This run uses the ASAP7 PDK with modified .lib files. The gates' delay, capacitance and power values were changed, so the results differ from those of the original ASAP7. The other PDK files (.lef, .gds, wire RC) are unchanged.

===== src/rtl/booth_mult_seq_if.sv =====
// Handshake/operand bundle for booth_mult_seq.
//  start         request, honoured only when the multiplier is idle or done
//  is_signed     1: two's complement operands, 0: unsigned
//  multiplicand  M operand, WIDTH bits
//  multiplier    Q operand, WIDTH bits
//  busy          high while iterating
//  done          one-cycle completion pulse
//  product       2*WIDTH-bit result, held until the next completion
interface booth_mult_seq_if #(
    parameter int unsigned WIDTH = 8
);
    logic                   start;
    logic                   is_signed;
    logic [WIDTH-1:0]       multiplicand;
    logic [WIDTH-1:0]       multiplier;
    logic                   busy;
    logic                   done;
    logic [2*WIDTH-1:0]     product;

    // Requester side
    modport master (
        output start, is_signed, multiplicand, multiplier,
        input  busy, done, product
    );

    // Multiplier side
    modport slave (
        input  start, is_signed, multiplicand, multiplier,
        output busy, done, product
    );
endinterface


===== src/rtl/booth_mult_seq.sv =====
// Sequential radix-2 Booth multiplier, one add/sub-and-shift step per clock.
// Operands are widened by one bit (sign or zero) so a single Booth datapath
// serves both signed and unsigned modes; WIDTH+1 iterations give the result.
//  clk    rising-edge clock
//  n_rst  asynchronous active-low reset
//  bus    booth_mult_seq_if.slave: start/is_signed/operands in,
//         busy/done/product out (all registered)
module booth_mult_seq #(
    parameter int unsigned WIDTH = 8
) (
    input  logic                   clk,
    input  logic                   n_rst,
    booth_mult_seq_if.slave        bus
);
    localparam int unsigned EW = WIDTH + 1;        // extended operand width
    localparam int unsigned AW = WIDTH + 2;        // accumulator width
    localparam int unsigned PW = 2 * WIDTH;        // product width
    localparam int unsigned CW = $clog2(WIDTH + 2); // iteration counter width

    typedef enum logic [1:0] {
        S_IDLE = 2'd0,
        S_RUN  = 2'd1,
        S_DONE = 2'd2
    } state_t;

    state_t          r_state;
    state_t          w_state_nxt;
    logic            r_busy;
    logic            r_done;
    logic [PW-1:0]   r_product;
    logic [AW-1:0]   r_a;
    logic [AW-1:0]   r_m;
    logic [EW-1:0]   r_q;
    logic            r_q_m1;
    logic [CW-1:0]   r_cnt;

    logic            w_accept;
    logic            w_last;
    logic            w_busy_nxt;
    logic            w_done_nxt;
    logic            w_m_sgn;
    logic            w_q_sgn;
    logic [AW-1:0]   w_sum;
    logic [AW-1:0]   w_a_sh;
    logic [EW-1:0]   w_q_sh;
    logic [PW-1:0]   w_prod;

    // Request is only honoured outside RUN; the final step runs with cnt==1
    assign w_accept = bus.start && ((r_state == S_IDLE) || (r_state == S_DONE));
    assign w_last   = (r_state == S_RUN) && (r_cnt == CW'(1));

    // State register plus registered status outputs
    always_ff @(posedge clk or negedge n_rst) begin
        if (!n_rst) begin
            r_state <= S_IDLE;
            r_busy  <= 1'b0;
            r_done  <= 1'b0;
        end else begin
            r_state <= w_state_nxt;
            r_busy  <= w_busy_nxt;
            r_done  <= w_done_nxt;
        end
    end

    // Next-state logic
    always_comb begin
        w_state_nxt = r_state;
        unique case (r_state)
            S_IDLE:  if (w_accept) w_state_nxt = S_RUN;
            S_RUN:   if (w_last)   w_state_nxt = S_DONE;
            S_DONE:  w_state_nxt = w_accept ? S_RUN : S_IDLE;
            default: w_state_nxt = S_IDLE;
        endcase
    end

    // Status outputs decoded from the upcoming state so they can be registered
    always_comb begin
        w_busy_nxt = 1'b0;
        w_done_nxt = 1'b0;
        if (w_state_nxt == S_RUN)  w_busy_nxt = 1'b1;
        if (w_state_nxt == S_DONE) w_done_nxt = 1'b1;
    end

    // Booth step: recode {Q0, q_-1}, add/sub M, then arithmetic shift right
    always_comb begin
        w_m_sgn = bus.is_signed & bus.multiplicand[WIDTH-1];
        w_q_sgn = bus.is_signed & bus.multiplier[WIDTH-1];
        unique case ({r_q[0], r_q_m1})
            2'b10:   w_sum = r_a - r_m;
            2'b01:   w_sum = r_a + r_m;
            default: w_sum = r_a;
        endcase
        w_a_sh = {w_sum[AW-1], w_sum[AW-1:1]};
        w_q_sh = {w_sum[0], r_q[EW-1:1]};
        // Low 2*WIDTH bits of the shifted {A, Q} pair
        w_prod = {w_a_sh[WIDTH-2:0], w_q_sh};
    end

    // Datapath registers; product only moves on the final step
    always_ff @(posedge clk or negedge n_rst) begin
        if (!n_rst) begin
            r_a       <= '0;
            r_m       <= '0;
            r_q       <= '0;
            r_q_m1    <= 1'b0;
            r_cnt     <= '0;
            r_product <= '0;
        end else if (w_accept) begin
            r_a    <= '0;
            r_m    <= {{2{w_m_sgn}}, bus.multiplicand};
            r_q    <= {w_q_sgn, bus.multiplier};
            r_q_m1 <= 1'b0;
            r_cnt  <= CW'(WIDTH + 1);
        end else if (r_state == S_RUN) begin
            r_a    <= w_a_sh;
            r_q    <= w_q_sh;
            r_q_m1 <= r_q[0];
            r_cnt  <= r_cnt - CW'(1);
            if (w_last) r_product <= w_prod;
        end
    end

    assign bus.busy    = r_busy;
    assign bus.done    = r_done;
    assign bus.product = r_product;
endmodule


===== src/flat_wrapper.sv =====
// flat-port wrapper written by rule: the top's interface ports become plain ports
module booth_mult_seq_flat 
#(
    parameter int unsigned WIDTH = 8
)
  (clk, n_rst, bus_start, bus_is_signed, bus_multiplicand, bus_multiplier, bus_busy, bus_done, bus_product);
  booth_mult_seq_if #(.WIDTH(WIDTH)) bus_i ();
  input  logic clk;
  input  logic n_rst;
  input wire logic [$bits(bus_i.start)-1:0] bus_start;
  input wire logic [$bits(bus_i.is_signed)-1:0] bus_is_signed;
  input wire logic [$bits(bus_i.multiplicand)-1:0] bus_multiplicand;
  input wire logic [$bits(bus_i.multiplier)-1:0] bus_multiplier;
  output wire logic [$bits(bus_i.busy)-1:0] bus_busy;
  output wire logic [$bits(bus_i.done)-1:0] bus_done;
  output wire logic [$bits(bus_i.product)-1:0] bus_product;
  assign bus_i.start = bus_start;
  assign bus_i.is_signed = bus_is_signed;
  assign bus_i.multiplicand = bus_multiplicand;
  assign bus_i.multiplier = bus_multiplier;
  assign bus_busy = bus_i.busy;
  assign bus_done = bus_i.done;
  assign bus_product = bus_i.product;
  booth_mult_seq #(.WIDTH(WIDTH)) u_core (.clk(clk), .n_rst(n_rst), .bus(bus_i));
endmodule

===== config.mk =====
export PLATFORM = asap7
export DESIGN_NAME = booth_mult_seq_flat
export DESIGN_NICKNAME = d
export VERILOG_FILES = /design/src/rtl/booth_mult_seq_if.sv /design/src/rtl/booth_mult_seq.sv /design/src/flat_wrapper.sv
export SDC_FILE = /design/constraint.sdc
export NUM_CORES = 1
export LEC_CHECK = 0
export ABC_CLOCK_PERIOD_IN_PS = 820
export BUFFER_PORTS_ARGS = -buffer_cell BUFx2_ASAP7_75t_R
export CORE_UTILIZATION = 50
export CORNER = WC
export CTS_CLUSTER_DIAMETER = 20
export DETAILED_ROUTE_END_ITERATION = 8
export PLACE_DENSITY_LB_ADDON = 0.2
export REMOVE_ABC_BUFFERS = 1
export SLEW_MARGIN = 30
export SYNTH_ARGS = -nofsm -noshare
export SYNTH_HDL_FRONTEND = slang
export SYNTH_SLANG_ARGS = --single-unit
export WC_NLDM_LIB_FILES = /design/modified/asap7sc7p5t_AO_RVT_SS_nldm_211120.lib /design/modified/asap7sc7p5t_INVBUF_RVT_SS_nldm_220122.lib /design/modified/asap7sc7p5t_OA_RVT_SS_nldm_211120.lib /design/modified/asap7sc7p5t_SIMPLE_RVT_SS_nldm_211120.lib /design/modified/asap7sc7p5t_SEQ_RVT_SS_nldm_220123.lib

===== constraint.sdc =====
# times in ps, capacitances in fF
create_clock -name clk -period 820 [get_ports clk]
set_clock_uncertainty 15 [all_clocks]
set_input_delay 82 -clock clk [delete_from_list [all_inputs] [get_ports clk]]
set_output_delay 82 -clock clk [all_outputs]
set_load 1 [all_outputs]

===== asap7_excerpts/config.mk =====
# Some lines of asap7/config.mk
# A value set with ?= is a default, which the design's own settings replace.
export DONT_USE_CELLS          = *x1p*_ASAP7* *xp*_ASAP7*
export DONT_USE_CELLS          += SDF* ICG*
export IO_PLACER_H             ?= M4
export IO_PLACER_V             ?= M5
export PLACE_DENSITY ?= 0.60
export MIN_ROUTING_LAYER       ?= M2
export MIN_CLK_ROUTING_LAYER   ?= M4
export MAX_ROUTING_LAYER       ?= M7

===== asap7_excerpts/tech.lef =====
# Some lines of asap7/lef/asap7_tech_1x_201209.lef
LAYER M2
  TYPE ROUTING ;
  DIRECTION HORIZONTAL ;
  WIDTH 0.018 ;
  PITCH 0.045 0.036 ;
END M2
LAYER M3
  TYPE ROUTING ;
  DIRECTION VERTICAL ;
  PITCH 0.036 ;
  WIDTH 0.018 ;
END M3
LAYER M4
  TYPE ROUTING ;
  DIRECTION HORIZONTAL ;
  PITCH 0.048 ;
  WIDTH 0.024 ;
END M4
LAYER M5
  TYPE ROUTING ;
  DIRECTION VERTICAL ;
  PITCH 0.048 ;
  WIDTH 0.024 ;
END M5
LAYER M6
  TYPE ROUTING ;
  DIRECTION HORIZONTAL ;
  PITCH 0.064 ;
  WIDTH 0.032 ;
END M6
LAYER M7
  TYPE ROUTING ;
  DIRECTION VERTICAL ;
  PITCH 0.064 ;
  WIDTH 0.032 ;
  TYPE ROUTING ;
  DIRECTION VERTICAL ;
END M7
# Some lines of asap7/lef/asap7sc7p5t_28_R_1x_220121a.lef
SITE asap7sc7p5t
  CLASS CORE ;
  SIZE 0.054 BY 0.270 ;
END asap7sc7p5t

===== asap7_excerpts/setRC.tcl =====
# Some lines of asap7/setRC.tcl
# Resistance in kohm and capacitance in fF, per um of wire. Final timing uses extracted values instead.
set_layer_rc -layer M2 -resistance 4.62311E-02 -capacitance 1.84542E-01
set_layer_rc -layer M3 -resistance 3.63251E-02 -capacitance 1.53955E-01
set_layer_rc -layer M4 -resistance 2.03083E-02 -capacitance 1.89434E-01
set_layer_rc -layer M5 -resistance 1.93005E-02 -capacitance 1.71593E-01
set_layer_rc -layer M6 -resistance 1.18619E-02 -capacitance 1.76146E-01
set_layer_rc -layer M7 -resistance 1.25311E-02 -capacitance 1.47030E-01
set_wire_rc -signal -resistance 3.23151E-02 -capacitance 1.73323E-01
set_wire_rc -clock -resistance 5.13971E-02 -capacitance 1.44549E-01

===== asap7_excerpts/modified/cells.lib =====
/* modified .lib (not the original values) */
/* An excerpt, not the whole library; the values are the modified ones that the flow read. It holds,
   for a selection of cell families, the type with the most total area after synthesis of the first
   run. Some cells of the worst setup path after synthesis of the first run are included. Some of
   that path's arcs have their delay table, with only the index points near the path's slews and
   loads. Where several tables fit an arc's edges, the slowest sets its delay; tables that set no
   delay on this path are left out. The other tables are samples, cut to their first index points.
   All files have the units and conditions of the first. Everything else is left out. */
/* /design/modified/asap7sc7p5t_AO_RVT_SS_nldm_211120.lib (modified) */
library (asap7sc7p5t_AO_RVT_SS_nldm_211120) {
  delay_model : table_lookup;
  capacitive_load_unit (1,ff);
  leakage_power_unit : "1pW";
  time_unit : "1ps";
  voltage_unit : "1V";
  nom_voltage : 0.63;
  lu_table_template (delay_template_7x7_x1) {
    variable_1 : input_net_transition;
    variable_2 : total_output_net_capacitance;
  }
  power_lut_template (power_template_7x7_x1) {
    variable_1 : input_transition_time;
    variable_2 : total_output_net_capacitance;
  }
  cell (AO21x1_ASAP7_75t_R) {
    area : 0.08748;
    leakage_power () {
      value : 1563.66;
    }
    pin (Y) {
      direction : output;
      function : "(A1 * A2) + (B)";
      timing () {
        related_pin : "A2";
        timing_sense : positive_unate;
        timing_type : combinational;
        cell_fall (delay_template_7x7_x1) {
          index_1 ("20, 40, 80");
          index_2 ("0.72, 1.44");
          values ( \
            "30.4123, 34.667", \
            "35.7605, 39.9588", \
            "43.0565, 47.5934" \
          );
        }
      }
      internal_power () {
        related_pin : "B";
        when : "(!A1 * !A2)";
        rise_power (power_template_7x7_x1) {
          index_1 ("5, 10, 20");
          index_2 ("0.72, 1.44");
          values ( \
            "0.071008, 0.0733374", \
            "0.0689511, 0.0713706", \
            "0.0651693, 0.0673101" \
          );
        }
      }
    }
    pin (A1) {
      direction : input;
      capacitance : 0.38588;
      rise_capacitance : 0.38588;
      fall_capacitance : 0.380295;
    }
    pin (A2) {
      direction : input;
      capacitance : 0.396189;
      rise_capacitance : 0.39601;
      fall_capacitance : 0.396189;
    }
    pin (B) {
      direction : input;
      capacitance : 0.396856;
      rise_capacitance : 0.394006;
      fall_capacitance : 0.396856;
    }
  }
}
/* /design/modified/asap7sc7p5t_INVBUF_RVT_SS_nldm_220122.lib (modified) */
library (asap7sc7p5t_INVBUF_RVT_SS_nldm_211120) {
  lu_table_template (delay_template_7x7_x1) {
    variable_1 : input_net_transition;
    variable_2 : total_output_net_capacitance;
  }
  power_lut_template (power_template_7x7_x1) {
    variable_1 : input_transition_time;
    variable_2 : total_output_net_capacitance;
  }
  cell (BUFx2_ASAP7_75t_R) {
    area : 0.0729;
    leakage_power () {
      value : 1131.54;
    }
    pin (Y) {
      direction : output;
      function : "A";
      timing () {
        related_pin : "A";
        timing_sense : positive_unate;
        timing_type : combinational;
        cell_fall (delay_template_7x7_x1) {
          index_1 ("40, 80");
          index_2 ("2.88, 5.76, 11.52, 23.04");
          values ( \
            "41.5203, 48.8383, 62.1853, 88.2804", \
            "52.1274, 59.727, 73.2872, 99.3491" \
          );
        }
      }
      internal_power () {
        related_pin : "A";
        rise_power (power_template_7x7_x1) {
          index_1 ("5, 10, 20");
          index_2 ("1.44, 2.88");
          values ( \
            "0.154735, 0.161783", \
            "0.152596, 0.159408", \
            "0.14789, 0.153662" \
          );
        }
      }
    }
    pin (A) {
      direction : input;
      capacitance : 0.35455;
      rise_capacitance : 0.35455;
      fall_capacitance : 0.354463;
    }
  }
  cell (INVx1_ASAP7_75t_R) {
    area : 0.04374;
    leakage_power () {
      value : 841.518;
    }
    pin (Y) {
      direction : output;
      function : "!A";
      timing () {
        related_pin : "A";
        timing_sense : negative_unate;
        timing_type : combinational;
        cell_rise (delay_template_7x7_x1) {
          index_1 ("5, 10, 20");
          index_2 ("0.72, 1.44, 2.88");
          values ( \
            "7.65074, 11.2599, 18.3866", \
            "9.01323, 12.6473, 19.7821", \
            "11.7117, 15.4222, 22.573" \
          );
        }
      }
    }
    pin (A) {
      direction : input;
      capacitance : 0.549828;
      rise_capacitance : 0.549828;
      fall_capacitance : 0.549206;
    }
  }
}
/* /design/modified/asap7sc7p5t_OA_RVT_SS_nldm_211120.lib (modified) */
library (asap7sc7p5t_OA_RVT_SS_nldm_211120) {
  lu_table_template (delay_template_7x7_x1) {
    variable_1 : input_net_transition;
    variable_2 : total_output_net_capacitance;
  }
  cell (OA21x2_ASAP7_75t_R) {
    area : 0.10206;
    leakage_power () {
      value : 2595.51;
    }
    pin (Y) {
      direction : output;
      function : "(A1 * B) + (A2 * B)";
      timing () {
        related_pin : "A1";
        timing_sense : positive_unate;
        timing_type : combinational;
        cell_rise (delay_template_7x7_x1) {
          index_1 ("5, 10, 20");
          index_2 ("1.44, 2.88, 5.76");
          values ( \
            "28.6874, 34.1995, 43.8203", \
            "30.142, 35.6617, 45.2855", \
            "33.4217, 38.915, 48.5462" \
          );
        }
      }
    }
    pin (A1) {
      direction : input;
      capacitance : 0.379624;
      rise_capacitance : 0.376165;
      fall_capacitance : 0.379624;
    }
    pin (A2) {
      direction : input;
      capacitance : 0.401764;
      rise_capacitance : 0.401764;
      fall_capacitance : 0.401187;
    }
    pin (B) {
      direction : input;
      capacitance : 0.39339;
      rise_capacitance : 0.39339;
      fall_capacitance : 0.388905;
    }
  }
}
/* /design/modified/asap7sc7p5t_SIMPLE_RVT_SS_nldm_211120.lib (modified) */
library (asap7sc7p5t_SIMPLE_RVT_SS_nldm_211120) {
  lu_table_template (delay_template_7x7_x1) {
    variable_1 : input_net_transition;
    variable_2 : total_output_net_capacitance;
  }
  cell (AND2x2_ASAP7_75t_R) {
    area : 0.08748;
    leakage_power () {
      value : 2439.14;
    }
    pin (Y) {
      direction : output;
      function : "(A * B)";
      timing () {
        related_pin : "A";
        timing_sense : positive_unate;
        timing_type : combinational;
        cell_rise (delay_template_7x7_x1) {
          index_1 ("5, 10");
          index_2 ("1.44, 2.88, 5.76");
          values ( \
            "32.0147, 38.434, 49.7403", \
            "33.628, 40.0441, 51.3584" \
          );
        }
      }
    }
    pin (A) {
      direction : input;
      capacitance : 0.331147;
      rise_capacitance : 0.331147;
      fall_capacitance : 0.323494;
    }
    pin (B) {
      direction : input;
      capacitance : 0.362887;
      rise_capacitance : 0.362517;
      fall_capacitance : 0.362887;
    }
  }
  cell (FAx1_ASAP7_75t_R) {
    area : 0.20412;
    pin (CON) {
      direction : output;
      function : "(!A * !B) + (!A * !CI) + (!B * !CI)";
      timing () {
        related_pin : "B";
        timing_sense : negative_unate;
        timing_type : combinational;
        when : "(A * !CI)";
        cell_fall (delay_template_7x7_x1) {
          index_1 ("20, 40");
          index_2 ("1.44, 2.88");
          values ( \
            "27.0376, 37.2492", \
            "32.4481, 42.7735" \
          );
        }
      }
    }
    pin (SN) {
      direction : output;
      function : "(A * B * !CI) + (A * !B * CI) + (!A * B * CI) + (!A * !B * !CI)";
    }
    pin (A) {
      direction : input;
      capacitance : 1.78231;
      rise_capacitance : 1.78231;
      fall_capacitance : 1.77881;
    }
    pin (B) {
      direction : input;
      capacitance : 1.95016;
      rise_capacitance : 1.94908;
      fall_capacitance : 1.95016;
    }
    pin (CI) {
      direction : input;
      capacitance : 1.47987;
      rise_capacitance : 1.47499;
      fall_capacitance : 1.47987;
    }
  }
  cell (MAJx2_ASAP7_75t_R) {
    area : 0.13122;
    leakage_power () {
      value : 3201.87;
    }
    pin (Y) {
      direction : output;
      function : "(A * B) + (A * C) + (B * C)";
    }
    pin (A) {
      direction : input;
      capacitance : 0.589233;
      rise_capacitance : 0.58893;
      fall_capacitance : 0.589233;
    }
    pin (B) {
      direction : input;
      capacitance : 1.109;
      rise_capacitance : 1.1001;
      fall_capacitance : 1.109;
    }
    pin (C) {
      direction : input;
      capacitance : 0.935578;
      rise_capacitance : 0.935578;
      fall_capacitance : 0.933769;
    }
  }
  cell (NAND2x1_ASAP7_75t_R) {
    area : 0.08748;
    leakage_power () {
      value : 764.925;
    }
    pin (Y) {
      direction : output;
      function : "(!A) + (!B)";
      timing () {
        related_pin : "A";
        timing_sense : negative_unate;
        timing_type : combinational;
        cell_rise (delay_template_7x7_x1) {
          index_1 ("5, 10");
          index_2 ("0.72, 1.44, 2.88");
          values ( \
            "11.3222, 14.9123, 21.9412", \
            "12.5658, 16.1867, 23.2448" \
          );
        }
      }
    }
    pin (A) {
      direction : input;
      capacitance : 0.869405;
      rise_capacitance : 0.869405;
      fall_capacitance : 0.838875;
    }
    pin (B) {
      direction : input;
      capacitance : 0.868977;
      rise_capacitance : 0.868891;
      fall_capacitance : 0.868977;
    }
  }
  cell (NOR2x1_ASAP7_75t_R) {
    area : 0.08748;
    leakage_power () {
      value : 1623.04;
    }
    pin (Y) {
      direction : output;
      function : "(!A * !B)";
      timing () {
        related_pin : "A";
        timing_sense : negative_unate;
        timing_type : combinational;
        cell_rise (delay_template_7x7_x1) {
          index_1 ("5, 10, 20");
          index_2 ("0.72, 1.44, 2.88");
          values ( \
            "8.92461, 11.9007, 17.7878", \
            "9.96915, 12.9673, 18.8787", \
            "11.7774, 14.798, 20.7453" \
          );
        }
      }
    }
    pin (A) {
      direction : input;
      capacitance : 0.911999;
      rise_capacitance : 0.885699;
      fall_capacitance : 0.911999;
    }
    pin (B) {
      direction : input;
      capacitance : 0.926984;
      rise_capacitance : 0.926984;
      fall_capacitance : 0.925313;
    }
  }
  cell (OR3x1_ASAP7_75t_R) {
    area : 0.08748;
    leakage_power () {
      value : 745.079;
    }
    pin (Y) {
      direction : output;
      function : "(A) + (B) + (C)";
    }
    pin (A) {
      direction : input;
      capacitance : 0.549179;
      rise_capacitance : 0.549179;
      fall_capacitance : 0.548439;
    }
    pin (B) {
      direction : input;
      capacitance : 0.510903;
      rise_capacitance : 0.504309;
      fall_capacitance : 0.510903;
    }
    pin (C) {
      direction : input;
      capacitance : 0.511424;
      rise_capacitance : 0.50249;
      fall_capacitance : 0.511424;
    }
  }
  cell (OR4x1_ASAP7_75t_R) {
    area : 0.10206;
    pin (Y) {
      direction : output;
      function : "(A) + (B) + (C) + (D)";
      timing () {
        related_pin : "C";
        timing_sense : positive_unate;
        timing_type : combinational;
        cell_fall (delay_template_7x7_x1) {
          index_1 ("5, 10, 20");
          index_2 ("0.72, 1.44, 2.88");
          values ( \
            "45.2227, 50.3466, 58.5365", \
            "46.0337, 51.1482, 59.3253", \
            "47.5475, 52.6562, 60.8359" \
          );
        }
      }
    }
    pin (A) {
      direction : input;
      capacitance : 0.553988;
      rise_capacitance : 0.553988;
      fall_capacitance : 0.55117;
    }
    pin (B) {
      direction : input;
      capacitance : 0.50988;
      rise_capacitance : 0.503481;
      fall_capacitance : 0.50988;
    }
    pin (C) {
      direction : input;
      capacitance : 0.505853;
      rise_capacitance : 0.497947;
      fall_capacitance : 0.505853;
    }
    pin (D) {
      direction : input;
      capacitance : 0.524946;
      rise_capacitance : 0.515291;
      fall_capacitance : 0.524946;
    }
  }
  cell (TIEHIx1_ASAP7_75t_R) {
    area : 0.04374;
    leakage_power () {
      value : 1.15109;
    }
    pin (H) {
      direction : output;
      function : "1";
    }
  }
  cell (XNOR2x2_ASAP7_75t_R) {
    area : 0.16038;
    leakage_power () {
      value : 2066.37;
    }
    pin (Y) {
      direction : output;
      function : "(A * B) + (!A * !B)";
    }
    pin (A) {
      direction : input;
      capacitance : 0.640556;
      rise_capacitance : 0.639978;
      fall_capacitance : 0.640556;
    }
    pin (B) {
      direction : input;
      capacitance : 0.609742;
      rise_capacitance : 0.609742;
      fall_capacitance : 0.54929;
    }
  }
  cell (XOR2x2_ASAP7_75t_R) {
    area : 0.16038;
    pin (Y) {
      direction : output;
      function : "(A * !B) + (!A * B)";
      timing () {
        related_pin : "B";
        timing_sense : negative_unate;
        timing_type : combinational;
        when : "A";
        cell_rise (delay_template_7x7_x1) {
          index_1 ("10, 20");
          index_2 ("2.88, 5.76");
          values ( \
            "49.0511, 58.1229", \
            "52.1618, 61.2256" \
          );
        }
      }
    }
    pin (A) {
      direction : input;
      capacitance : 0.601551;
      rise_capacitance : 0.55629;
      fall_capacitance : 0.601551;
    }
    pin (B) {
      direction : input;
      capacitance : 0.639821;
      rise_capacitance : 0.639821;
      fall_capacitance : 0.634138;
    }
  }
}
/* /design/modified/asap7sc7p5t_SEQ_RVT_SS_nldm_220123.lib (modified) */
library (asap7sc7p5t_SEQ_RVT_SS_nldm_220123) {
  lu_table_template (delay_template_7x7) {
    variable_1 : input_net_transition;
    variable_2 : total_output_net_capacitance;
  }
  power_lut_template (passive_power_template_7x1) {
    variable_1 : input_transition_time;
  }
  cell (DFFASRHQNx1_ASAP7_75t_R) {
    area : 0.37908;
    leakage_power () {
      value : 4124.52;
    }
    pin (QN) {
      direction : output;
      function : "IQN";
      timing () {
        related_pin : "CLK";
        timing_sense : non_unate;
        timing_type : rising_edge;
        cell_fall (delay_template_7x7) {
          index_1 ("5, 10");
          index_2 ("1.44, 2.88");
          values ( \
            "79.8316, 92.4657", \
            "81.4809, 94.1175" \
          );
        }
      }
    }
    pin (CLK) {
      direction : input;
      capacitance : 0.312467;
      rise_capacitance : 0.312467;
      fall_capacitance : 0.312045;
      internal_power () {
        when : "(!D * !RESETN * !SETN * !QN)";
        rise_power (passive_power_template_7x1) {
          index_1 ("5, 10, 20");
          values ( \
            "0.180428, 0.179092, 0.176975" \
          );
        }
      }
    }
    pin (D) {
      direction : input;
      capacitance : 0.380024;
      rise_capacitance : 0.380024;
      fall_capacitance : 0.375619;
    }
    pin (RESETN) {
      direction : input;
      capacitance : 0.506898;
      rise_capacitance : 0.506898;
      fall_capacitance : 0.504768;
    }
    pin (SETN) {
      direction : input;
      capacitance : 0.739015;
      rise_capacitance : 0.739015;
      fall_capacitance : 0.738648;
    }
    ff (IQN,IQNN) {
      clear : "!SETN";
      clocked_on : "CLK";
      next_state : "!D";
      preset : "!RESETN";
    }
  }
}

# results with the modified .lib
# Word-level counts from Yosys, hierarchy flattened

Cells that the tools add are included.

Register bits after elaboration: 53
Bits of input ports: 20
Output and inout port bits: 18
Word-level logic and storage cells: 43

Add/subtract/negate cells: 3
Eq/ne operators: 7
Muxes and demuxes: 15
Bitwise logic cells: 3
Reductions and logical operators: 6

Operators with widths:

| cell                  | number |
|---|---|
| $mux W10              | 2 |
| $pmux W10 S2          | 1 |
| $mux W9               | 2 |
| $add A10 B10 Y10      | 1 |
| $sub A10 B10 Y10      | 1 |
| $mux W4               | 2 |
| $eq A2 B1 Y1 const B  | 3 |
| $eq A2 B2 Y1 const B  | 3 |
| $pmux W2 S3           | 1 |
| $mux W1               | 5 |
| $eq A4 B1 Y1 const B  | 1 |
| $mux W2               | 2 |
| $sub A4 B1 Y4 const B | 1 |
| $reduce_and A3 Y1     | 1 |
| $and A1 B1 Y1         | 2 |
| $logic_and A1 B1 Y1   | 2 |
| $logic_not A2 Y1      | 1 |
| $reduce_bool A2 Y1    | 1 |
| $logic_or A1 B1 Y1    | 1 |
| $not A1 Y1            | 1 |

# Logic depth before layout (Yosys ltp)

Gate-level depths: netlist of the first run.

Depth after elaboration: 7
Gate-level depth with buffers: 11
Depth with buffers taken out: 10

# Worst setup path before layout of the first run

Ideal clock, no wire load.

Path kind: flip-flop to flip-flop
Start point: register u_core.r_q[0]
End point: register u_core.r_a[7]
Library setup time: 28.6 ps
Arrival: 515.5 ps
Required time: 776.4 ps
Slack: 260.8 ps
Stages on the path, launching flop included: 12
Path buffers: 2
Period minus slack after synthesis: 559.2 ps
Cell sequence: DFFASRHQNx1 BUFx2 AO21x1 XOR2x2 FAx1 MAJx2 AO221x1 AO33x2 OR4x1 XNOR2x1 AO22x1 BUFx6f

Word-level cells in the longest chain between the ends: 4
Elaborated cells on any way between the ends: 5
Classes of those cells: eq/ne (2); mux (3)

RTL lines:

| item                                         | RTL line              | RTL |
|---|---|---|
| from (decl)                                  | booth_mult_seq.sv:33  | `logic [EW-1:0] r_q;` |
| from (signal assigned)                       | booth_mult_seq.sv:111 | `r_q <= {w_q_sgn, bus.multiplier};` |
| from (signal assigned)                       | booth_mult_seq.sv:116 | `r_q <= w_q_sh;` |
| $eq A2 B1 Y1 or $eq A2 B2 Y1 (tied branches) | booth_mult_seq.sv:88  | `unique case ({r_q[0], r_q_m1})` |
| $pmux W10 S2 (*)                             | booth_mult_seq.sv:88  |  |
| $mux W10 (*)                                 | booth_mult_seq.sv:114 | `end else if (r_state == S_RUN) begin` |
| $mux W10 (*)                                 | booth_mult_seq.sv:108 | `end else if (w_accept) begin` |
| to (signal assigned)                         | booth_mult_seq.sv:115 | `r_a <= w_a_sh;` |
| to (decl)                                    | booth_mult_seq.sv:31  | `logic [AW-1:0] r_a;` |

Every way passes the cells marked *; elsewhere a longest branch is shown, timed or not. The select of a mux whose other input is x is not followed.
A chain may end at the register's enable or synchronous reset.

# Final worst setup path of the first run

Ends and elaborated chain as after synthesis.

# The excerpt's cells in the synthesized netlist of the first run

Instances and area:

| cell type                     | number | total area (um^2) |
|---|---|---|
| DFFASRHQNx1                   | 50     | 18.954 |
| BUFx2                         | 54     | 3.937 |
| AO21x1                        | 34     | 2.974 |
| NOR2x1                        | 20     | 1.750 |
| OA21x2                        | 17     | 1.735 |
| NAND2x1                       | 19     | 1.662 |
| XNOR2x2                       | 10     | 1.604 |
| INVx1                         | 36     | 1.575 |
| AND2x2                        | 16     | 1.400 |
| XOR2x2                        | 8      | 1.283 |
| OR3x1                         | 8      | 0.700 |
| MAJx2                         | 5      | 0.656 |
| OR4x1                         | 3      | 0.306 |
| FAx1                          | 1      | 0.204 |
| TIEHIx1                       | 1      | 0.044 |
| types not in the excerpt (26) | 91     | 11.518 |
| all cells                     | 373    | 50.301 |

# Slew, load and delay along the worst setup path after synthesis of the first run

Ideal clock, no wire load.

Path kind: flip-flop to flip-flop
Launch clock arrival: 0.0 ps

Arc by arc:

| cell type   | pins    | transitions | input transition (ps) | fanout | output load (fF) | cell delay (ps) | arrival at the output (ps) |
|---|---|---|---|---|---|---|---|
| DFFASRHQNx1 | CLK->QN | rise->fall  | 0.0                   | 5      | 1.71             | 80.5            | 80.5 |
| BUFx2       | A->Y    | fall->fall  | 42.4                  | 10     | 6.12             | 50.3            | 130.8 |
| AO21x1      | A2->Y   | fall->fall  | 34.9                  | 1      | 0.63             | 33.9            | 164.7 |
| XOR2x2      | B->Y    | fall->rise  | 13.7                  | 2      | 3.05             | 50.7            | 215.5 |
| FAx1        | B->CON  | rise->fall  | 27.6                  | 2      | 1.71             | 31.0            | 246.5 |
| MAJx2       | B->Y    | fall->fall  | 42.6                  | 2      | 1.27             | 42.8            | 289.3 |
| AO221x1     | C->Y    | fall->fall  | 14.6                  | 5      | 2.30             | 53.7            | 343.0 |
| AO33x2      | B1->Y   | fall->fall  | 32.2                  | 1      | 0.51             | 56.8            | 399.8 |
| OR4x1       | C->Y    | fall->fall  | 18.5                  | 1      | 1.00             | 49.3            | 449.1 |
| XNOR2x1     | B->Y    | fall->rise  | 20.5                  | 1      | 0.30             | 14.0            | 463.1 |
| AO22x1      | B2->Y   | rise->rise  | 16.1                  | 1      | 0.78             | 31.3            | 494.5 |
| BUFx6f      | A->Y    | rise->rise  | 19.5                  | 1      | 0.38             | 21.1            | 515.5 |

Arrival: 515.5 ps
Required time: 776.4 ps
Slack: 260.8 ps

# results with the modified .lib
==> impl_metrics.env, run 1 <==
export IMPL_grt_max_degree=51
export IMPL_grt_pass1_wl_um=1480
export IMPL_report_final_slew_viol_count=0
export IMPL_syn_area_per_cell_um2=0.135
export IMPL_std_cell_rows=36
export IMPL_area_growth_pct=6.26
export IMPL_grt_usage_pct=7.66
export IMPL_rsz0062_at_grt="no"
export IMPL_fin_nets=430
export IMPL_drc=0
export IMPL_synthTopCellsByArea="DFFASRHQNx1 (38%), BUFx2 (7.8%), AO21x1 (5.9%)"
export IMPL_clock_latency_ps=73
export IMPL_die_h_um=12.0
export IMPL_via_count=3349
export IMPL_gr_total_overflow=0
export IMPL_viasPerCell=6.96
export IMPL_wl_per_cell_um=1.88
export IMPL_syn_instance_count=373
export IMPL_tns_ps=0
export IMPL_status="finished clean"
export IMPL_async_flop_share_pct=100
export IMPL_post_cts_resized=0
export IMPL_ctsHoldBuffers=0
export IMPL_ys_ff_latch=50
export IMPL_worst_slack_ps=252
export IMPL_n_antenna_cell=0
export IMPL_synth_area_um2=50.3
export IMPL_ys_types=41
export IMPL_hold_viol=0
export IMPL_critPathLaunchType="flop"
export IMPL_worstPathMaxFanout=14
export IMPL_synth_top_area_share_pct=37.7
export IMPL_synth_ff_type="DFFASRHQNx1"
export IMPL_post_route_min_period_ps=568
export IMPL_firstDrtPassIters=3
export IMPL_grt_pass1_vias=3175
export IMPL_crit_type="flop to flop"
export IMPL_cts_max_level=2
export IMPL_die_w_um=12.0
export IMPL_clk_path_buf_depth=2
export IMPL_setup_viol=0
export IMPL_dp_slack_ps=260
export IMPL_min_path_type="input pin to flop"
export IMPL_crit_slowest_cell="DFFASRHQNx1"
export IMPL_synth_top_area_cell="DFFASRHQNx1"
export IMPL_synth_seq_area_share_pct=37.7
export IMPL_crit_chain="AO21x1 > XOR2x2 > FAx1 > MAJx2 > AO221x1 > AO33x2 > OR4x1 > XNOR2x1 > AO22x1"
export IMPL_drt_iter0_drc=105
export IMPL_maxCapViolCount=0
export IMPL_cts_root_buf="BUFx2"
export IMPL_utilization_pct=55.0
export IMPL_cpPeakStageDelay_ps=141
export IMPL_antenna_left=0
export IMPL_crit_path_end_kind="flop"
export IMPL_finalCritPeriodShare_pct=69.3
export IMPL_die_area_um2=145
export IMPL_tritoncts="done"
export IMPL_fmax_ghz=1.76
export IMPL_tightestPinTransition_ps=180
export IMPL_gp_congestion=0.574
export IMPL_cts_sinks=50
export IMPL_timing_hold_ws_ps=11.4
export IMPL_port_buffers=37
export IMPL_coreArea_um2=97.1
export IMPL_num_fill_cells=531
export IMPL_worstPathArrival_ps=603
export IMPL_post_dp_hpwl_um=644
export IMPL_ios=38
export IMPL_numCtsBuffers=5
export IMPL_worstPathRequired_ps=855
export IMPL_wirelength_um=906
export IMPL_cts_clk_slew_worst_paths_ps=57
export IMPL_cts_setup_buffers=0
export IMPL_relSlewSlack_pct=43.6
export IMPL_initial_core_util_pct=51.8
export IMPL_ys_warn_count=1
export IMPL_drive_gt1_share_pct=29.6
==> stage by stage <==
step / area [um^2] / instances
after global placement: 52.9 / 474
after global routing: 53.5 / 481
final: 53.5 / 481
after CTS: 53.5 / 481
after detailed placement: 52.9 / 474
after floorplan: 48.1 / 365
==> layer usage <==
metal / track usage (%) / routed length [um] / vias to the layer above
M7: 0 / 0 / -
M6: 0 / 0 / 0
M2: 18.0 / 356 / 1896
M3: 15.3 / 443 / 178
M1: - / - / 1249
M5: 2.05 / 27 / 0
M4: 2.20 / 78 / 26
==> cells in the mapped netlist, types with 2 or more instances <==
| master | instances |
|---|---|
| OAI21x1 | 4 |
| OR4x1 | 3 |
| XNOR2x2 | 10 |
| OR3x1 | 8 |
| DFFASRHQNx1 | 50 |
| BUFx6f | 2 |
| OAI22x1 | 5 |
| AND2x2 | 16 |
| AO32x1 | 2 |
| AND3x1 | 14 |
| NAND2x1 | 19 |
| AO221x1 | 7 |
| XNOR2x1 | 5 |
| AOI211x1 | 7 |
| XOR2x2 | 8 |
| OA211x2 | 10 |
| BUFx2 | 54 |
| AO22x1 | 2 |
| OR2x2 | 4 |
| AND4x1 | 9 |
| AOI21x1 | 7 |
| AO21x1 | 34 |
| NOR2x1 | 20 |
| OA21x2 | 17 |
| INVx1 | 36 |
| MAJx2 | 5 |
==> sequential cells by signal, summed over array words and instances (netlist names) <==
register / cells
u_core.r_q: 9
u_core.bus.busy: 1
u_core.r_cnt: 4
u_core.r_q_m1: 1
u_core.bus.done: 1
u_core.r_m: 9
u_core.r_a: 9
u_core.bus.product: 16
==> final timing paths <==
| kind | end | start | cells after the start | slack [ps] |
|---|---|---|---|---|
| max | u_core.r_a[7] | u_core.r_q[0] | 9 | 252 |
| min | u_core.r_q[4] | bus_multiplier[4] | 2 | 11 |
| max reg2reg | u_core.r_a[7] | u_core.r_q[0] | 9 | 252 |
| min reg2reg | u_core.r_a[1] | u_core.r_a[1] | 1 | 55 |
| max in group asynchronous | u_core.r_m[5] | n_rst | 1 | 734 |
| min in group asynchronous | u_core.bus.product[8] | n_rst | 1 | 16 |
==> final cells by class <==
| type | instances | area, um^2 | area share (%) |
|---|---|---|---|
| tap | 72 | 2.10 | 3.93 |
| multi-input combinational | 228 | 25.4 | 47.4 |
| timing repair buffer | 37 | 2.71 | 5.07 |
| clock buffer | 5 | 0.365 | 0.682 |
| tie | 50 | 2.19 | 4.09 |
| inverter | 37 | 1.63 | 3.06 |
| clock inverter | 2 | 0.146 | 0.273 |
| sequential | 50 | 19.0 | 35.5 |
==> layout by cell type, fill, tap and decap left out, types with 4 or more instances in the layout <==
master	count
TIEHIx1	50
NAND2x1	19
AOI211x1	7
BUFx2	41
MAJx2	5
AOI21x1	7
OAI22x1	5
XNOR2x2	10
INVx1	36
XNOR2x1	5
OA21x2	17
OA211x2	10
OR3x1	8
AO221x1	7
AO21x1	34
OR2x2	4
OAI21x1	4
AND3x1	14
AND2x2	16
AND4x1	9
XOR2x2	8
DFFASRHQNx1	50
NOR2x1	20
==> cells by family after synthesis <==
group	count (synthesis)	synth area share, %
compound gates	101	23.1
xor+xnor	24	7.83
other cells	1	0.0870
buf+inv	94	11.8
flops	50	37.7
fa+ha+maj	6	1.71
simple gates	97	17.8
==> worst max-delay path: cells and delay by family, from the launching register on <==
| family | cells | cell delay (ps) |
|---|---|---|
| XOR/XNOR | 2 | 66 |
| AO/OA/AOI/OAI | 4 | 196 |
| AND/OR/NAND/NOR | 1 | 50 |
| adder cells (fa/ha/maj) | 2 | 77 |
| flip-flops | 1 | 141 |
Power of run 1 is not shown: default switching activity piles up to over one toggle a cycle in this logic, so the estimate is an artifact.
==> run 2, diff against run 1 <==
ABC_AREA = 1   (was default)
ABC_CLOCK_PERIOD_IN_PS = 540   (was 820)
clock period = 540 ps   (was 820 ps; I/O delays follow)
# results with the modified .lib
==> impl_metrics.env, run 2 <==
export IMPL_syn_instance_count=426
export IMPL_cp_top_family="simple AND/OR/NAND/NOR gates"
export IMPL_setup_viol=0
export IMPL_hold_viol=0
export IMPL_gr_total_overflow=0
export IMPL_ys_warn_count=1
export IMPL_relSlewSlack_pct=49.4
export IMPL_rsz0062_at_grt="no"
export IMPL_layout_commonest_cell="NOR2x1"
export IMPL_synth_ff_type="DFFASRHQNx1"
export IMPL_gp_congestion=0.562
export IMPL_numCtsBuffers=5
export IMPL_area_growth_pct=7.88
export IMPL_clock_latency_ps=71
export IMPL_ys_ff_latch=50
export IMPL_via_count=3321
export IMPL_viasPerCell=5.98
export IMPL_port_buffers=37
export IMPL_post_route_min_period_ps=461
export IMPL_tns_ps=0
export IMPL_finalCritPeriodShare_pct=85.4
export IMPL_synthTopCellsByCount="NOR2x1 (71), INVx1 (68), DFFASRHQNx1 (50)"
export IMPL_worstPathArrival_ps=491
export IMPL_final_cell_mix="NOR2x1 (71), INVx1 (68), BUFx2 (55)"
export IMPL_crit_path_end_kind="flop"
export IMPL_grt_usage_pct=7.08
export IMPL_largest_reg_flops=16
export IMPL_timing_hold_ws_ps=4.25
export IMPL_synth_top_area_share_pct=35.1
export IMPL_critPathLaunchType="flop"
export IMPL_die_area_um2=154
export IMPL_ios=38
export IMPL_synth_area_um2=54.0
export IMPL_grt_pass1_wl_um=1420
export IMPL_cts_root_buf="BUFx2"
export IMPL_report_final_slew_viol_count=0
export IMPL_status="finished clean"
export IMPL_coreArea_um2=106
export IMPL_drt_iter0_drc=95
export IMPL_crit_path_frequent_cell="NOR2x1"
export IMPL_fin_nets=499
export IMPL_synthTopCellsByArea="DFFASRHQNx1 (35%), NOR2x1 (11%), NOR3x1 (7.7%)"
export IMPL_grt_pass1_vias=3211
export IMPL_synth_most_common_cell="NOR2x1"
export IMPL_crit_slowest_cell="DFFASRHQNx1"
export IMPL_fmax_ghz=2.17
export IMPL_std_cell_rows=38
export IMPL_cts_max_level=2
export IMPL_cp_num_buf_inv=1
export IMPL_worstPathRequired_ps=569
export IMPL_cts_sinks=50
export IMPL_tritoncts="done"
export IMPL_syn_area_per_cell_um2=0.127
export IMPL_maxCapViolCount=0
export IMPL_firstDrtPassIters=4
export IMPL_cts_clk_slew_worst_paths_ps=54
export IMPL_wl_per_cell_um=1.51
export IMPL_crit_chain="INVx3 > NOR2x2 > NOR2x1 > XOR2x2 > FAx1 > NOR3x1 > OAI21x1 > NOR2x2 > NOR2x1 > NAND2x1 > AOI21x1 > NOR2x1 > OAI21x1"
export IMPL_cpPeakStageDelay_ps=104
export IMPL_die_h_um=12.4
export IMPL_wirelength_um=840
export IMPL_drive_gt1_share_pct=17.3
export IMPL_async_flop_share_pct=100
export IMPL_post_dp_hpwl_um=669
export IMPL_grt_max_degree=51
export IMPL_synth_top_area_cell="DFFASRHQNx1"
export IMPL_antenna_left=0
export IMPL_worstPathMaxFanout=17
export IMPL_clk_path_buf_depth=2
export IMPL_synth_seq_area_share_pct=35.1
export IMPL_die_w_um=12.4
export IMPL_initial_core_util_pct=50.8
export IMPL_crit_type="flop to flop"
export IMPL_n_antenna_cell=0
export IMPL_drc=0
export IMPL_min_path_type="input pin to asynchronous set/reset pin"
export IMPL_ys_types=36
export IMPL_tightestPinTransition_ps=162
[run 2: cell families (layout without fill, tap and decap cells)]
logic type      Yosys count  after routing  synth area share [%]
fa+ha+maj                 1              1                 0.378
other cells               1             50                0.0809
simple gates            149            149                  29.6
compound gates           92             92                  18.4
flops                    50             50                  35.1
buf+inv                 126            130                  14.3
xor+xnor                  7              7                  2.16
[run 2: final timing paths]
check	slack [ps]	from	to	depth (start not counted)
max	79	u_core.r_q[0]	u_core.r_a[5]	13
min	4	n_rst	u_core.bus.product[4]	2
max reg2reg	79	u_core.r_q[0]	u_core.r_a[5]	13
min reg2reg	61	u_core.bus.product[15]	u_core.bus.product[15]	3
max in group asynchronous	459	n_rst	u_core.r_m[0]	2
min in group clk	9	bus_is_signed	u_core.r_m[8]	4
[run 2: stage by stage]
stage          cells  setup WS, ps  instance area, um^2  util [%]
2_1_floorplan    419           107                 51.6         -
3_3_place_gp     534          93.3                 56.8      53.4
3_5_place_dp     534          84.1                 56.8      53.4
4_1_cts          553          78.5                 58.2      54.7
5_1_grt          555          50.7                 58.3      54.8
6_report         555          78.6                 58.3      54.8
[run 2: per-layer routing]
| metal | wire length, um | track usage [%] |
|---|---|---|
| M2 | 340 | 16.4 |
| M3 | 411 | 14.6 |
| M4 | 59 | 1.84 |
| M5 | 29 | 1.77 |
| M6 | 0 | 0 |
| M7 | 0 | 0 |
[run 2: area by class of cell]
cell class	count	area (um^2)
clock buffer	6	0.437
clock inverter	2	0.146
fill	610	48.1
inverter	70	3.11
multi-input combinational	249	27.3
sequential	50	19.0
tap	76	2.22
tie	50	2.19
timing repair buffer	52	3.95
[run 2: repair_timing]
| action | in CTS | in global routing |
|---|---|---|
| setup endpoints to repair | 0 | 0 |
| hold buffers | 11 | 2 |
| endpoints found under the hold margin | 60 | 2 |
| resized for setup | 0 | 0 |
| setup buffers | 0 | 0 |
Power of run 2 is left out for the same reason.
